<file path="src/rtl/sprite_arb_pkg.sv">
// Shared types for the sprite/CPU memory arbiter: FSM states, port owner
// encoding, default geometry and a saturating-increment helper.
package sprite_arb_pkg;

    localparam int ARB_ADDR_W    = 16;
    localparam int ARB_DATA_W    = 32;
    localparam int ARB_BURST_LEN = 64;
    localparam int ARB_CPU_MAX   = 4;

    typedef enum logic [1:0] {
        IDLE      = 2'd0,
        SPR_BURST = 2'd1,
        CPU_RUN   = 2'd2
    } arb_state_t;

    typedef enum logic {
        OWN_CPU = 1'b0,
        OWN_SPR = 1'b1
    } owner_t;

    // Increment a 16-bit statistic, holding at all-ones instead of wrapping.
    function automatic logic [15:0] sat_inc16(input logic [15:0] value);
        logic [15:0] result;
        if (value == 16'hFFFF) begin
            result = value;
        end else begin
            result = value + 16'd1;
        end
        return result;
    endfunction

endpackage

</file>
<file path="src/rtl/arb_burst_counter.sv">
// Loadable up-counter with a terminal-count flag. The count holds at MAX_VAL
// so it never wraps; tc is high while the count equals TC_VAL.
module arb_burst_counter #(
    parameter int W       = 7,
    parameter int MAX_VAL = 64,
    parameter int TC_VAL  = 63
) (
    input  logic         clk,
    input  logic         rst_n,
    input  logic         load,
    input  logic [W-1:0] load_val,
    input  logic         inc,
    output logic         tc
);

    logic [W-1:0] cnt_r;

    // Count register: load wins over increment; increment stops at MAX_VAL.
    always_ff @(posedge clk or negedge rst_n) begin
        if (!rst_n) begin
            cnt_r <= {W{1'b0}};
        end else if (load) begin
            cnt_r <= load_val;
        end else if (inc && (cnt_r != W'(MAX_VAL))) begin
            cnt_r <= cnt_r + W'(1);
        end else begin
            cnt_r <= cnt_r;
        end
    end

    assign tc = (cnt_r == W'(TC_VAL));

endmodule

</file>
<file path="src/rtl/sprite_mem_arbiter.sv">
// Arbiter sharing one asynchronous-read memory port between CPU load/store
// traffic and sprite-load bursts. A sprite grant locks the port for up to
// BURST_LEN beats; the CPU gets at most CPU_MAX consecutive beats while a
// sprite request is pending; otherwise ownership alternates round-robin.
// Grants are combinational so the grant cycle is the access cycle.
// Optional build macro: SPRITE_MEM_ARB_STATS_EN adds stat_cpu_wait and
// stat_bursts statistic outputs without changing arbitration.
module sprite_mem_arbiter
    import sprite_arb_pkg::*;
#(
    parameter int ADDR_W    = ARB_ADDR_W,
    parameter int DATA_W    = ARB_DATA_W,
    parameter int BURST_LEN = ARB_BURST_LEN,
    parameter int CPU_MAX   = ARB_CPU_MAX
) (
    input  logic              clk,
    input  logic              rst_n,
    input  logic              cpu_req,
    input  logic              cpu_we,
    input  logic [ADDR_W-1:0] cpu_addr,
    input  logic [DATA_W-1:0] cpu_wdata,
    output logic              cpu_gnt,
    output logic [DATA_W-1:0] cpu_rdata,
    input  logic              spr_req,
    input  logic [ADDR_W-1:0] spr_addr,
    output logic              spr_gnt,
    output logic [DATA_W-1:0] spr_rdata,
    output logic [ADDR_W-1:0] mem_addr,
    output logic              mem_re,
    output logic              mem_we,
    output logic [DATA_W-1:0] mem_wdata,
    input  logic [DATA_W-1:0] mem_rdata
`ifdef SPRITE_MEM_ARB_STATS_EN
    ,
    output logic [15:0]       stat_cpu_wait,
    output logic [15:0]       stat_bursts
`endif
);

    localparam int   BEAT_W   = $clog2(BURST_LEN) + 1;
    localparam int   RUN_W    = $clog2(CPU_MAX) + 1;
    // A single-beat burst completes in the cycle it is granted.
    localparam logic ONE_BEAT = (BURST_LEN == 1);

    arb_state_t state_r, next_state_s;
    owner_t     last_owner_r, owner_val_s;
    logic       owner_set_s;
    logic       cpu_gnt_s, spr_gnt_s;
    logic       beat_load_s, beat_inc_s, beat_tc_s;
    logic       run_load_s, run_inc_s, run_tc_s;

    // Beat counter: 1 after the first sprite beat, tc flags the last beat.
    arb_burst_counter #(
        .W       (BEAT_W),
        .MAX_VAL (BURST_LEN),
        .TC_VAL  (BURST_LEN - 1)
    ) u_beat_cnt (
        .clk      (clk),
        .rst_n    (rst_n),
        .load     (beat_load_s),
        .load_val (BEAT_W'(1)),
        .inc      (beat_inc_s),
        .tc       (beat_tc_s)
    );

    // Run counter: consecutive CPU beats, tc flags the CPU_MAX limit.
    arb_burst_counter #(
        .W       (RUN_W),
        .MAX_VAL (CPU_MAX),
        .TC_VAL  (CPU_MAX)
    ) u_run_cnt (
        .clk      (clk),
        .rst_n    (rst_n),
        .load     (run_load_s),
        .load_val (RUN_W'(1)),
        .inc      (run_inc_s),
        .tc       (run_tc_s)
    );

    // State and last-owner registers; reset aborts any burst in flight.
    always_ff @(posedge clk or negedge rst_n) begin
        if (!rst_n) begin
            state_r      <= IDLE;
            last_owner_r <= OWN_CPU;
        end else begin
            state_r <= next_state_s;
            if (owner_set_s) begin
                last_owner_r <= owner_val_s;
            end else begin
                last_owner_r <= last_owner_r;
            end
        end
    end

    // Next-state and grant decode from registered state and live requests.
    always_comb begin
        next_state_s = state_r;
        cpu_gnt_s    = 1'b0;
        spr_gnt_s    = 1'b0;
        beat_load_s  = 1'b0;
        beat_inc_s   = 1'b0;
        run_load_s   = 1'b0;
        run_inc_s    = 1'b0;
        owner_set_s  = 1'b0;
        owner_val_s  = last_owner_r;
        if (!rst_n) begin
            // Nothing is granted while reset is held.
            next_state_s = IDLE;
        end else begin
            case (state_r)
                IDLE: begin
                    if (spr_req && (!cpu_req || (last_owner_r == OWN_CPU))) begin
                        spr_gnt_s   = 1'b1;
                        beat_load_s = 1'b1;
                        if (ONE_BEAT) begin
                            owner_set_s  = 1'b1;
                            owner_val_s  = OWN_SPR;
                            next_state_s = IDLE;
                        end else begin
                            next_state_s = SPR_BURST;
                        end
                    end else if (cpu_req) begin
                        cpu_gnt_s    = 1'b1;
                        run_load_s   = 1'b1;
                        next_state_s = CPU_RUN;
                    end else begin
                        next_state_s = IDLE;
                    end
                end
                SPR_BURST: begin
                    if (spr_req) begin
                        spr_gnt_s  = 1'b1;
                        beat_inc_s = 1'b1;
                        if (beat_tc_s) begin
                            owner_set_s  = 1'b1;
                            owner_val_s  = OWN_SPR;
                            next_state_s = IDLE;
                        end else begin
                            next_state_s = SPR_BURST;
                        end
                    end else begin
                        // Early release: the sprite side gave up the port.
                        owner_set_s  = 1'b1;
                        owner_val_s  = OWN_SPR;
                        next_state_s = IDLE;
                    end
                end
                CPU_RUN: begin
                    if (spr_req && (run_tc_s || !cpu_req)) begin
                        // Hand the port to the sprite side with no idle bubble.
                        spr_gnt_s   = 1'b1;
                        beat_load_s = 1'b1;
                        owner_set_s = 1'b1;
                        if (ONE_BEAT) begin
                            owner_val_s  = OWN_SPR;
                            next_state_s = IDLE;
                        end else begin
                            owner_val_s  = OWN_CPU;
                            next_state_s = SPR_BURST;
                        end
                    end else if (cpu_req) begin
                        cpu_gnt_s    = 1'b1;
                        run_inc_s    = 1'b1;
                        next_state_s = CPU_RUN;
                    end else begin
                        owner_set_s  = 1'b1;
                        owner_val_s  = OWN_CPU;
                        next_state_s = IDLE;
                    end
                end
                default: begin
                    next_state_s = IDLE;
                end
            endcase
        end
    end

    // Memory port mux: the granted side drives the port, otherwise it is quiet.
    always_comb begin
        mem_addr  = {ADDR_W{1'b0}};
        mem_re    = 1'b0;
        mem_we    = 1'b0;
        mem_wdata = {DATA_W{1'b0}};
        if (spr_gnt_s) begin
            mem_addr = spr_addr;
            mem_re   = 1'b1;
        end else if (cpu_gnt_s) begin
            mem_addr  = cpu_addr;
            mem_re    = !cpu_we;
            mem_we    = cpu_we;
            mem_wdata = cpu_we ? cpu_wdata : {DATA_W{1'b0}};
        end else begin
            mem_addr = {ADDR_W{1'b0}};
        end
    end

    assign cpu_gnt   = cpu_gnt_s;
    assign spr_gnt   = spr_gnt_s;
    assign cpu_rdata = mem_rdata;
    assign spr_rdata = mem_rdata;

`ifdef SPRITE_MEM_ARB_STATS_EN
    logic [15:0] stat_cpu_wait_r;
    logic [15:0] stat_bursts_r;
    logic        burst_done_s;

    // A full-length burst completes on the grant of its final beat.
    assign burst_done_s = spr_gnt_s & ((state_r == SPR_BURST) ? beat_tc_s : ONE_BEAT);

    // Statistics: CPU stall cycles saturate, completed bursts wrap.
    always_ff @(posedge clk or negedge rst_n) begin
        if (!rst_n) begin
            stat_cpu_wait_r <= 16'd0;
            stat_bursts_r   <= 16'd0;
        end else begin
            if (cpu_req && !cpu_gnt_s) begin
                stat_cpu_wait_r <= sat_inc16(stat_cpu_wait_r);
            end else begin
                stat_cpu_wait_r <= stat_cpu_wait_r;
            end
            if (burst_done_s) begin
                stat_bursts_r <= stat_bursts_r + 16'd1;
            end else begin
                stat_bursts_r <= stat_bursts_r;
            end
        end
    end

    assign stat_cpu_wait = stat_cpu_wait_r;
    assign stat_bursts   = stat_bursts_r;
`endif

endmodule

</file>
<file path="config.mk">
export PLATFORM = ihp-sg13g2
export DESIGN_NAME = sprite_mem_arbiter
export DESIGN_NICKNAME = d
export VERILOG_FILES = /design/src/rtl/sprite_arb_pkg.sv /design/src/rtl/arb_burst_counter.sv /design/src/rtl/sprite_mem_arbiter.sv
export SDC_FILE = /design/constraint.sdc
export NUM_CORES = 1
export LEC_CHECK = 0
export CAP_MARGIN = 20
export CORE_MARGIN = 35
export CORE_UTILIZATION = 30
export DETAILED_ROUTE_END_ITERATION = 12
export DONT_BUFFER_PORTS = 1
export PLACE_DENSITY_LB_ADDON = 0.25
export SYNTH_ARGS = -nofsm -noshare
export SYNTH_HDL_FRONTEND = slang
export SYNTH_SLANG_ARGS = --single-unit
</file>
<file path="constraint.sdc">
create_clock -name clk -period 0.9 [get_ports clk]
set_input_delay 0.09 -clock clk [delete_from_list [all_inputs] [get_ports clk]]
set_output_delay 0.09 -clock clk [all_outputs]
set_load 0.02 [all_outputs]
</file>
# Word level (Yosys, flattened, before mapping)
# Cells that the tools add are included.
dict set report totals {
  ff_bits 13
  output_inout_bits 116
  wordCells 77
}
dict set report op_classes {
  add_sub_neg 2
  n_eq_ne 8
  muxes 49
  n_bitwise 1
  n_reduce_logical 13
}
# operator n
set ops {}
lappend ops {{32-bit 2-to-1 mux} 3}
lappend ops {{16-bit 2-to-1 mux} 2}
lappend ops {{1-bit 2-to-1 mux} 29}
lappend ops {{7-bit 2-to-1 mux} 2}
lappend ops {{2-bit 2-to-1 mux} 5}
lappend ops {{3-bit != test (second input constant)} 3}
lappend ops {{1-bit one-hot mux with 2 select lines} 4}
lappend ops {{7-bit by 1-bit adder with 7-bit output (second input constant)} 1}
lappend ops {{7-bit by 6-bit equality test with 1-bit output (second input constant)} 1}
lappend ops {{7-bit != test (second input constant)} 1}
lappend ops {{3-bit 2-to-1 mux} 2}
lappend ops {{2-bit one-hot mux with 3 select lines} 1}
lappend ops {{2-bit nonzero test} 3}
lappend ops {{5-bit AND reduction} 1}
lappend ops {{1-bit logical AND} 4}
lappend ops {{3-bit by 1-bit adder with 3-bit output (second input constant)} 1}
lappend ops {{3-bit equality test (second input constant)} 1}
lappend ops {{1-bit one-hot mux with 3 select lines} 1}
lappend ops {{2-bit by 1-bit equality test with 1-bit output (second input constant)} 1}
lappend ops {{2-bit equality test (second input constant)} 1}
lappend ops {{1-bit logical NOT} 2}
lappend ops {{2-bit logical NOT} 1}
lappend ops {{1-bit logical OR} 2}
lappend ops {{1-bit NOT} 1}

# Logic depth before layout (Yosys ltp)
# Gate-level depths: netlist of run 1.
dict set report depth {
  depth_word 9
  ltp_mapped 6
}

# Hierarchy
# From an unflattened synthesis of run 1, not the netlist that was laid out.
dict set report hier_totals {
  hier_cells 257
  hier_area_um2 2759.7
}
# module n_inst cells_each area_each_um2 seq_area_each_um2
set modules_own_cells {}
lappend modules_own_cells {sprite_mem_arbiter 1 191 1740.0 147.0}
lappend modules_own_cells {{arb_burst_counter (u_beat_cnt)} 1 48 734.8 342.9}
lappend modules_own_cells {{arb_burst_counter (u_run_cnt)} 1 18 284.9 147.0}

# Worst setup path before layout of run 1
# OpenSTA, ideal clock, no wires.
dict set report synth_timing {
  path_kind {reg-to-output}
  from {register state_r[1]}
  to {output port mem_wdata[13]}
  arrival_ps 970
  required_ps 810
  setup_slack_ps -160
  path_stages_with_launch 6
  path_cell_list {dfrbpq_1 > and2_1 > and2_1 > a21oi_2 > buf_8 > nor3_1}
}
dict set report synth_via {
  elab_chain_len 5
  word_cells_on_any_way 9
  cone_classes {2 x eq/ne; 6 x mux; 1 x reduce/logical}
}
# item line
set synth_rtl {}
lappend synth_rtl {{start: declaration} sprite_mem_arbiter.sv:45} ;# arb_state_t state_r, next_state_s;
lappend synth_rtl {{start signal: assignment} sprite_mem_arbiter.sv:86} ;# state_r <= next_state_s;
lappend synth_rtl {{2-bit equality test or 2-bit logical NOT (tied branches)} sprite_mem_arbiter.sv:110} ;# case (state_r)
lappend synth_rtl {{1-bit one-hot mux with 2 select lines} sprite_mem_arbiter.sv:110}
lappend synth_rtl {{1-bit 2-to-1 mux} sprite_mem_arbiter.sv:106} ;# if (!rst_n) begin
lappend synth_rtl {{32-bit 2-to-1 mux} sprite_mem_arbiter.sv:187} ;# end else if (cpu_gnt_s) begin
lappend synth_rtl {{32-bit 2-to-1 mux *} sprite_mem_arbiter.sv:184} ;# if (spr_gnt_s) begin
lappend synth_rtl {{end: declaration} sprite_mem_arbiter.sv:31} ;# output logic [DATA_W-1:0] mem_wdata,
# Every way passes the cells marked *; elsewhere a longest branch is shown, timed or not.

# Worst setup path in the final report of run 1
dict set report layout_timing {
  from {register u_run_cnt.cnt_r[2]}
  to {output port mem_wdata[23]}
}
dict set report layout_via {
  elab_chain_len 8
  word_cells_on_any_way 11
  cone_classes {1 x eq/ne; 8 x mux; 2 x reduce/logical}
}
# item line
set layout_rtl {}
lappend layout_rtl {{start: declaration} arb_burst_counter.sv:16} ;# logic [W-1:0] cnt_r;
lappend layout_rtl {{start signal: assignment} arb_burst_counter.sv:21} ;# cnt_r <= {W{1'b0}};
lappend layout_rtl {{start signal: assignment} arb_burst_counter.sv:23} ;# cnt_r <= load_val;
lappend layout_rtl {{start signal: assignment} arb_burst_counter.sv:25} ;# cnt_r <= cnt_r + W'(1);
lappend layout_rtl {{3-bit equality test *} arb_burst_counter.sv:31} ;# assign tc = (cnt_r == W'(TC_VAL));
lappend layout_rtl {{1-bit logical OR *} sprite_mem_arbiter.sv:149} ;# if (spr_req && (run_tc_s || !cpu_req)) begin
lappend layout_rtl {{1-bit logical AND *} sprite_mem_arbiter.sv:149}
lappend layout_rtl {{1-bit 2-to-1 mux} sprite_mem_arbiter.sv:149}
lappend layout_rtl {{1-bit one-hot mux with 2 select lines} sprite_mem_arbiter.sv:110}
lappend layout_rtl {{1-bit 2-to-1 mux} sprite_mem_arbiter.sv:106}
lappend layout_rtl {{32-bit 2-to-1 mux} sprite_mem_arbiter.sv:187}
lappend layout_rtl {{32-bit 2-to-1 mux *} sprite_mem_arbiter.sv:184}
# Marks and branches as above.

==> impl_results.md, run 1 <==
- Metal2 Wirelength: 5210 µm
- Port Buf Inserts: 0
- Core Util, Final: 0.405
- I/O Pins: between 200 and 250
- Placed cell area: between 0.003 and 0.004 mm²
- Total vias in the final route: ~1,600
- Top post-synthesis cells by area: dfrbpq_1, buf_1, nor3_1
- Syn nets: 375
- First-pass DRT Iterations: 4
- Via density per instance: roughly 5.6
- Netlist cell types: 27
- R2r setup slk: -0.09 ns
- Final setup fails: 56
- Area Overhead vs Synth: 30.4%
- Die width: ~170 µm
- Top cell type by total area after synthesis: dfrbpq_1
- Metal4 wire length: about 48 µm
- Fmax: 0.795 GHz
- Actual slew at the worst max-slew pin: approximately 0.23 ns
- Worst ir drop on vdd: 6830 µV
- Synth warn: 1
- WL/cell: between 30 and 40 µm
- Synth Cell Area: around 0.0029 mm²
- # DRC: 0
- FF-to-FF path depth: 6
- Clock buffer depth: 2
- DIE AREA: about 0.028 mm²
- Cell Pwr Density: around 460 mW/mm²
- Max_cap viols: 0
- Sequential share of the synthesized area: 0.223
- Starting Density: 0.310
- Worst-path fanout max: 7
- Slew HR: 0.909
- Clock skew: 0.00373 ns
- Largest net degree at the start of global routing: 18
- RSZ-0062 raised after global routing: yes
- Placer Congestion: 0.614
- Clk Latency, worst-skew pair: roughly 0.18 ns
- Vias in the first global route: around 1,700
- Worst setup SP type: register
- Std-Cell Rows: 25
- Final setup margin: -0.358 ns
- Root buffer cell: buf_4
- Status: finished, violations left
- Total Nets Final: roughly 390
- Grt total ovfl: 0
- CORE AREA: about 0.0092 mm²
- Most common cell in the synthesized netlist: buf_1
- First-pass GRT wire length: 13,700 µm
- H-tree depth: 1
- Final period util: 1.40
- Fraction of layout cells with a size suffix above 1: 0.378
- CTS tree: built
- CTS Hold Buffers Added: 0
- Yosys reg bits: 13
- Routed wire length: between 10,000 and 15,000 µm
- Share of the synthesized area in the top cell type: 0.223
- CP Capture Type: primary output
- Antenna violations before repair: 0
- Clock sinks: 13
- WP data required: ~0.81 ns
- Metal3 Routed Length: around 4700 µm
- Pleak: between 300 and 400 nW
- Fill count: between 500 and 600
- Commonest cells in the netlist: buf_1, inv_1, nor3_1
- Clk slew on worst S/H paths: ~0.05 ns
- Max-fanout violation count: 0
- Hold Path Class: primary input to asynchronous set/reset pin
- CP Data Arrival Time: between 1 and 1.5 ns
- Tmin final: 1.26 ns
- Crit Path Class: register to primary output
- Total CTS buffers: 3
- Gr usage total: 0.0450
- RR Endpoint: state_r[1]
- Predominant post-synthesis flop cell: dfrbpq_1
- Placed wire-length estimate: 8800 µm
- Routed Antenna Nets: 0
- Hold WS: between 0.008 and 0.009 ns
- Final hold violations: 0
- Ant diodes: 0
- Layout Cell Area excl Fill: around 0.0037 mm²
- Max Slew Vio Count: 0
- Failing checks: setup timing
- Die Ht: ~170 µm
- Worst r2r src: u_run_cnt.cnt_r[2]
- First-iteration detailed-routing DRC count: 62
- Mean Syn Cell Area: around 10 µm²
- Synthesized instance count: 274
- Tap cells: 0
-- cells in the final DEF (no fill, tap or decap), drive strengths merged, types with 5 or more instances in the layout --
| cell type | instances |
|---|---|
| buf | 87 |
| dfrbpq | 13 |
| inv | 53 |
| nand2 | 7 |
| nand3 | 18 |
| nor2 | 11 |
| nor2b | 7 |
| nor3 | 36 |
| nor4 | 5 |
| o21ai | 22 |
-- worst max-delay path, cell delays in order, from the launching register on --
cell	delay (ns)
dfrbpq_2	0.19
nor2b_2	0.10
nand3b_1	0.14
a21oi_2	0.18
buf_1	0.13
buf_8	0.10
nor3_2	0.03
buf_2	0.11
-- worst max-delay path by stage --
stage | start | endpoint | slack, ns | cells past startpoint
2_1_floorplan | state_r[1] | mem_addr[10] | -0.11 | 5
3_3_place_gp | u_run_cnt.cnt_r[2] | mem_addr[13] | -0.14 | 8
3_5_place_dp | state_r[0] | mem_re | -0.17 | 6
4_1_cts | u_run_cnt.cnt_r[2] | mem_addr[3] | -0.35 | 7
5_1_grt | state_r[1] | mem_addr[15] | -0.44 | 7
6_report | u_run_cnt.cnt_r[2] | mem_wdata[23] | -0.36 | 7
-- area by class of cell --
type / count / area [µm²] / area share
multi-input combinational: 133 / 1600 / 0.430
sequential: 13 / 644 / 0.173
clock inverter: 1 / 5.44 / 0.00146
clock buffer: 3 / 43.5 / 0.0117
inverter: 52 / 298 / 0.0798
timing repair buffer: 84 / 1130 / 0.304
-- state kept, by name, indices dropped and copies added (netlist names) --
register,count
u_beat_cnt.cnt_r,7
state_r,2
u_run_cnt.cnt_r,3
last_owner_r,1
-- layer usage --
metal	global-route usage	share of wire	vias to the layer above
Metal1	-	-	842
Metal5	0	0.0045	-
Metal2	0.0979	0.52	741
Metal3	0.0820	0.47	16
Metal4	0.00140	0.0048	2
-- where the power goes --
part / internal, mW / total (mW) / switching (mW)
Combinational: 0.285 / 0.593 / 0.308
Sequential: 0.844 / 0.864 / 0.0206
Clock: 0.126 / 0.254 / 0.127
Total: 1.25 / 1.71 / 0.455
-- logic make-up (layout without fill, tap and decap cells) --
family,Yosys count,after routing,synth area share
flip-flops,13,13,0.223
buffers and inverters,128,140,0.323
multiplexers,1,1,0.00635
XOR/XNOR,6,6,0.0305
AO/OA/AOI/OAI,27,27,0.0895
AND/OR/NAND/NOR,99,99,0.328
-- what timing repair did --
item,CTS,global route
setup buffers,15,10
endpoints found under the setup margin,59,64
resized for setup,24,19
pin swaps,14,15
endpoints found under the hold margin,0,0
-- metrics by stage --
step / power (mW) / std cells / worst slack (ns) / TNS [ns]
after floorplan: 1.33 / 274 / -0.111 / -3.32
after global placement: 1.36 / 267 / -0.141 / -4.67
after detailed placement: 1.36 / 267 / -0.168 / -5.66
after global routing: 1.78 / 286 / -0.441 / -20.81
final: 1.71 / 286 / -0.358 / -16.88
after CTS: 1.68 / 283 / -0.346 / -15.86
Power figures use the tool's default switching activity.
==> run 2: changes to the inputs <==
--- a/config.mk
+++ b/config.mk
@@ -6,7 +6,6 @@
 export NUM_CORES = 1
 export LEC_CHECK = 0
 export CAP_MARGIN = 20
-export CORE_MARGIN = 35
 export CORE_UTILIZATION = 30
 export DETAILED_ROUTE_END_ITERATION = 12
 export DONT_BUFFER_PORTS = 1
==> run 2 against run 1 <==
The flow still finishes with violations (setup timing). Sequential power rose by 0.6%. Global-route usage rose by 1.5 points. Clock skew fell by 0.0025 ns. Sequential share of layout area rose by 0.13 points. Cell count rose by 1.4%. Utilization fell by 0.097 points. Hold slack improved by 0.00085 ns. Total power fell by 0.72%. Clock-buffer cell count did not move. Critical path type unchanged. Largest power group unchanged. Highest routed layer is now Metal4.
==> impl_results.md, run 2 (synthesized netlist as in run 1, its figures left out) <==
- Top flop regs: u_beat_cnt.cnt_r: 7 flops, u_run_cnt.cnt_r: 3 flops, state_r: 2 flops
- Tap cells: 0
- Final period util: 1.36
- Failing checks: setup timing
- Most frequent cells in the layout: inv_1, buf_1, nor3_2
- WL/cell: ~27 µm
- Routed wire length: about 7900 µm
- WP data required: a little over 0.8 ns
- Slew HR: 0.922
- FF-to-FF path depth: 8
- Crit Path Class: register to primary output
- Most common cell after layout, fill and taps aside: inv_1
- Hold WS: 0.00901 ns
- CORE AREA: roughly 0.0092 mm²
- Die Ht: ~130 µm
- Final setup fails: slightly above 60
- Actual slew at the worst max-slew pin: 0.197 ns
- I/O Pins: approximately 220
- H-tree depth: 1
- CP max-delay cell: dfrbpq_2
- Ant diodes: 0
- R2r setup slk: -0.09 ns
- Total Nets Final: between 300 and 400
- Max Slew Vio Count: 0
- Antenna violations before repair: 0
- Die width: between 100 and 150 µm
- Clock sinks: 13
- Fill count: around 600
- CP Capture Type: primary output
- Root buffer cell: buf_4
- Grt total ovfl: 0
- Largest reg by FF count: u_beat_cnt.cnt_r
- Total vias in the final route: around 1,600
- Clock buffer depth: 2
- Setup TNS: -15.59 ns
- Fmax: between 0.8 and 0.9 GHz
- Area Overhead vs Synth: 29.5%
- Placed cell area: approximately 0.0033 mm²
- Max_cap viols: 0
- Vias in the first global route: between 1,500 and 2,000
- Register area: about 640 µm²
- # DRC: 0
- Final Power: approximately 1.7 mW
- Max-fanout violation count: 0
- Worst r2r src: state_r[1]
- RSZ-0062 raised after global routing: yes
- Pleak: about 370 nW
- Placer Congestion: about 0.61
- Worst-path fanout max: 6
- Port Buf Inserts: 0
- Layout Cell Area excl Fill: about 0.0037 mm²
- Clk Latency, worst-skew pair: around 0.17 ns
- Final setup margin: -0.321 ns
- Clk slew on worst S/H paths: approximately 0.05 ns
- Std-Cell Rows: 25
- CP Data Arrival Time: around 1.1 ns
- Routed Antenna Nets: 0
- Tmin final: 1.22 ns
- First-iteration detailed-routing DRC count: between 50 and 60
- CTS tree: built
- Placed wire-length estimate: about 6700 µm
- Worst ir drop on vdd: ~3400 µV
- Via density per instance: ~5.4
- Status: finished, violations left
- Worst stage delay on the critical path: around 0.22 ns
- Starting Density: 0.312
- First-pass DRT Iterations: 4
- Largest net degree at the start of global routing: 18
- Worst setup SP type: register
- Total CTS buffers: 3
- Area occupied by multi-input gates: 0.00160 mm²
- Max reg flops: 7
- RR Endpoint: u_beat_cnt.cnt_r[2]
- Clock skew: between 0.001 and 0.0015 ns
- Cell Pwr Density: roughly 460 mW/mm²
- DIE AREA: about 0.018 mm²
- Fraction of layout cells with a size suffix above 1: 0.383
- Hold Path Class: primary input to asynchronous set/reset pin
- Final hold violations: 0
- First-pass GRT wire length: 11,900 µm
- Gr usage total: 0.0599
- Core Util, Final: 0.404
- Worst-path cell chain: and2_1 > and2_2 > a21oi_2 > buf_8 > buf_16 > buf_4 > nor3_2
==> run 2: critical path: cells and delay by family (launching register included) <==
kind            cells  cell delay (ns)
simple gates        3             0.38
buf+inv             3             0.27
flops               1             0.22
compound gates      1             0.08
==> run 2: metal layers <==
layer	global-route usage	wire length [µm]
Metal3	0.0999	3540
Metal5	0	0
Metal2	0.142	4200
Metal4	0.00295	117
==> run 2: worst max path at each step <==
stage	end	slack (ns)	start
finish	mem_wdata[22]	-0.32	state_r[1]
global route	mem_addr[11]	-0.41	u_run_cnt.cnt_r[2]
CTS	mem_addr[11]	-0.32	state_r[1]
detailed placement	mem_addr[12]	-0.17	state_r[1]
global placement	mem_addr[11]	-0.12	state_r[1]
floorplan	mem_addr[10]	-0.11	state_r[1]
==> run 2: timing repair <==
action | CTS | global route
pin swaps | 14 | 14
setup endpoints to repair | 61 | 64
setup buffers | 21 | 4
gates resized for setup | 20 | 23
endpoints found under the hold margin | 0 | 0
hold buffers | 0 | 0
==> run 2: report_power, final <==
part           total [mW]  internal, mW  switching [mW]
registers           0.869         0.844          0.0247
clock network       0.249         0.126           0.122
logic               0.581         0.286           0.295
==> run 2: per-stage QoR <==
| stage | worst slack (ns) | cells |
|---|---|---|
| detailed placement | -0.171 | 279 |
| finish | -0.321 | 290 |
| global route | -0.407 | 290 |
| floorplan | -0.111 | 274 |
| CTS | -0.319 | 299 |
| global placement | -0.117 | 279 |
==> run 2: layout make-up <==
class                      instances  share of cell area
multi-input combinational        133               0.434
timing repair buffer              88               0.299
sequential                        13               0.174
inverter                          52              0.0804
clock buffer                       3              0.0118
clock inverter                     1             0.00147
==> run 3: changes to the inputs <==
--- a/config.mk
+++ b/config.mk
@@ -12,4 +12,5 @@
 export PLACE_DENSITY_LB_ADDON = 0.25
 export SYNTH_ARGS = -nofsm -noshare
 export SYNTH_HDL_FRONTEND = slang
+export SYNTH_HIERARCHICAL = 1
 export SYNTH_SLANG_ARGS = --single-unit
==> run 3 against run 2 <==
The flow still finishes with violations (setup timing). Highest routed layer unchanged. Clock power is 5% higher. Setup slack worse by 0.063 ns. Sequential share of layout area is 1.8 points higher. Via count fell by 7.1%. Synthesized cell count down 6.2%. Total power increased by 44%. Cell count down 6.2%. Flip-flop and latch count stayed put. Combinational power rose by 81%.
==> impl_results.md, run 3 <==
- Final Non-Filler Cells: 272
- Max Slew Vio Count: 0
- Worst r2r src: u_run_cnt/cnt_r[1]
- Failing checks: setup timing
- CTS tree: built
- Hold WS: between 0.004 and 0.005 ns
- Starting Density: 0.306
- Critical Path Start: u_run_cnt/cnt_r[1]
- Largest family of logic cells by synthesized area: buffers and inverters
- Layout Cell Area excl Fill: between 0.003 and 0.004 mm²
- Yosys reg bits: 13
- GR Util Metal2: 0.143
- Die Ht: ~130 µm
- Grt total ovfl: 0
- RSZ-0062 raised after global routing: yes
- Metal3 usage: 0.0957
- Final setup margin: -0.384 ns
- Synthesized instance count: between 200 and 300
- Top post-synthesis cells by area: dfrbpq_1, buf_1, o21ai_1
- Synth warn: 5
- Die width: approximately 130 µm
- R2r setup slk: -0.29 ns
- Share of the synthesized area in the top cell type: 0.231
- Most common cell in the synthesized netlist: buf_1
- Most common cell after layout, fill and taps aside: o21ai_1
- Clk slew on worst S/H paths: approximately 0.050 ns
- Max_cap viols: 0
- RR Endpoint: u_beat_cnt/cnt_r[1]
- Total CTS buffers: 3
- Placed cell count: around 260
- Total vias in the final route: ~1,500
- XOR/XNOR Fraction of Synth Area: 0.0316
- DIE AREA: between 0.015 and 0.02 mm²
- Proportion of synthesized area in mux cells: 0.00657
- Final period util: 1.43
- Commonest cells in the netlist: buf_1, o21ai_1, and2_1
- Worst ir drop on vdd: about 5500 µV
- Vias in the first global route: 1,570
- Simple-gate share of the synthesized area: 0.257
- Final hold violations: 0
- Clock sinks: 13
- Port Buf Inserts: 0
- Cell Pwr Density: 738 mW/mm²
- Largest reg by FF count: u_beat_cnt/cnt_r
- Clock buffer depth: 2
- Tap cells: 0
- Hold Path Class: primary input to asynchronous set/reset pin
- Actual slew at the worst max-slew pin: between 0.1 and 0.15 ns
- Final setup fails: between 60 and 70
- Area Overhead vs Synth: 20.3%
- Max-fanout violation count: 0
- Placed wire-length estimate: 6160 µm
- I/O Pins: between 200 and 250
- Metal2 Wirelength: 3930 µm
- GR Layer Usage Metal4: 0.000827
- Worst Setup EP: mem_wdata[24]
- Max reg flops: 7
- Top cell type by total area after synthesis: dfrbpq_1
- CP Capture Type: primary output
- Routed Antenna Nets: 0
- Tmin final: 1.28 ns
- Antenna violations before repair: 0
- H-tree depth: 1
- Metal4 wire length: ~65 µm
- Mean Syn Cell Area: 10.7 µm²
- Root buffer cell: buf_4
- Synth Cell Area: between 0.002 and 0.003 mm²
- Routed wire length: 7480 µm
- Clk Latency, worst-skew pair: between 0.15 and 0.2 ns
- Top flop regs: u_beat_cnt/cnt_r: 7 flops, u_run_cnt/cnt_r: 3 flops, state_r: 2 flops
- CP Data Arrival Time: around 1.2 ns
- Sequential share of the synthesized area: 0.231
- Via density per instance: around 5.4
- Complex-gate fraction of the synthesized area: 0.195
- Crit Path Class: register to primary output
- Most frequent cells in the layout: o21ai_1, and2_2, buf_1
- WL/cell: around 27 µm
- Placer Congestion: between 0.6 and 0.7
- First-pass DRT Iterations: 4
- Largest net degree at the start of global routing: 18
- Busiest grt layer: Metal2
- WP data required: ~0.81 ns
- CORE AREA: 0.00903 mm²
- Placed cell area: 0.00291 mm²
- Gr usage total: 0.0583
- Worst-path fanout max: 8
- First-iteration detailed-routing DRC count: 70
- Std-Cell Rows: 25
- Pleak: between 300 and 400 nW
- Metal3 Routed Length: about 3500 µm
- Predominant post-synthesis flop cell: dfrbpq_1
- Fraction of layout cells with a size suffix above 1: 0.368
- Clock skew: 0.00340 ns
- # DRC: 0
- Slew HR: 0.942
- Status: finished, violations left
- Total Nets Final: 374
- Netlist cell types: 26
- Fmax: between 0.7 and 0.8 GHz
- FF-to-FF path depth: 9
- First-pass GRT wire length: around 11,000 µm
- Worst setup SP type: register
- Ant diodes: 0
-- run 3: changes by cell type after synthesis, sizes merged, moves of 5 or more --
cell,before,now
nor3,36,4
nor4,5,0
o21ai,22,44
inv,52,25
nand2,7,16
nand3,18,4
a21oi,4,9
and2,3,34
nor2,11,5
-- run 3: report_power, final --
group | total (mW) | switching, mW | internal, mW
clock | 0.262 | 0.135 | 0.127
sequential | 1.14 | 0.0855 | 1.05
combinational | 1.05 | 0.534 | 0.518
-- run 3: layout make-up --
type,count,area (µm²)
clock buffers,3,43.5
clock inverters,1,5.44
fillers,629,5710
inverters,25,161
multi-input cells,144,1480
flip-flops and latches,13,639
tie cells,10,72.6
repair buffers,76,916
-- run 3: per-layer routing --
| layer | vias up | share of wire |
|---|---|---|
| Metal5 | - | 0 |
| Metal4 | 0 | 0.0087 |
| Metal3 | 14 | 0.47 |
| Metal2 | 667 | 0.52 |
| Metal1 | 785 | - |
-- run 3: worst min path at each step --
stage | from | endpoint | slack (ns) | cells past startpoint
global route | rst_n | u_beat_cnt/cnt_r[2] | -0.0002 | 0
finish | rst_n | u_beat_cnt/cnt_r[2] | 0.005 | 0
CTS | rst_n | u_beat_cnt/cnt_r[2] | 0.01 | 0
detailed placement | mem_rdata[18] | cpu_rdata[18] | 0.18 | 0
global placement | mem_rdata[18] | cpu_rdata[18] | 0.18 | 0
floorplan | cpu_req | state_r[0] | 0.17 | 1
-- run 3: critical path: stages (launching register included) --
cell      delay [ns]
dfrbpq_1        0.18
nand2b_1        0.08
nor2_2          0.04
nand2_2         0.03
nand4_1         0.13
a21oi_2         0.12
buf_8           0.10
buf_16          0.06
buf_16          0.06
buf_16          0.07
and2_2          0.13
-- run 3: stage by stage --
step	worst slack (ns)	total power [mW]	setup TNS, ns	util
2_1_floorplan	-0.262	1.90	-7.74	-
3_3_place_gp	-0.240	2.05	-9.85	0.323
3_5_place_dp	-0.261	2.05	-10.64	0.323
4_1_cts	-0.408	2.43	-20.75	0.359
5_1_grt	-0.462	2.62	-24.65	0.368
6_report	-0.384	2.45	-19.55	0.368
-- run 3: cells by family (layout without fill, tap and decap cells) --
kind of cell | count (synthesis) | in the layout
buffers and inverters | 98 | 105
and+or+nand+nor | 80 | 80
xor gates and xnor gates | 6 | 6
other | 2 | 10
muxes | 1 | 1
DFF | 13 | 13
AOI/OAI and AO/OA | 57 | 57
-- run 3: timing repair --
action                                  in CTS  in global routing
pin swaps                                   21                 22
gates cloned                                 0                  0
setup buffers                               13                  7
endpoints found under the hold margin        1                  0
gates resized for setup                     28                 17
endpoints found under the setup margin      64                 65
hold buffers                                 1                  0
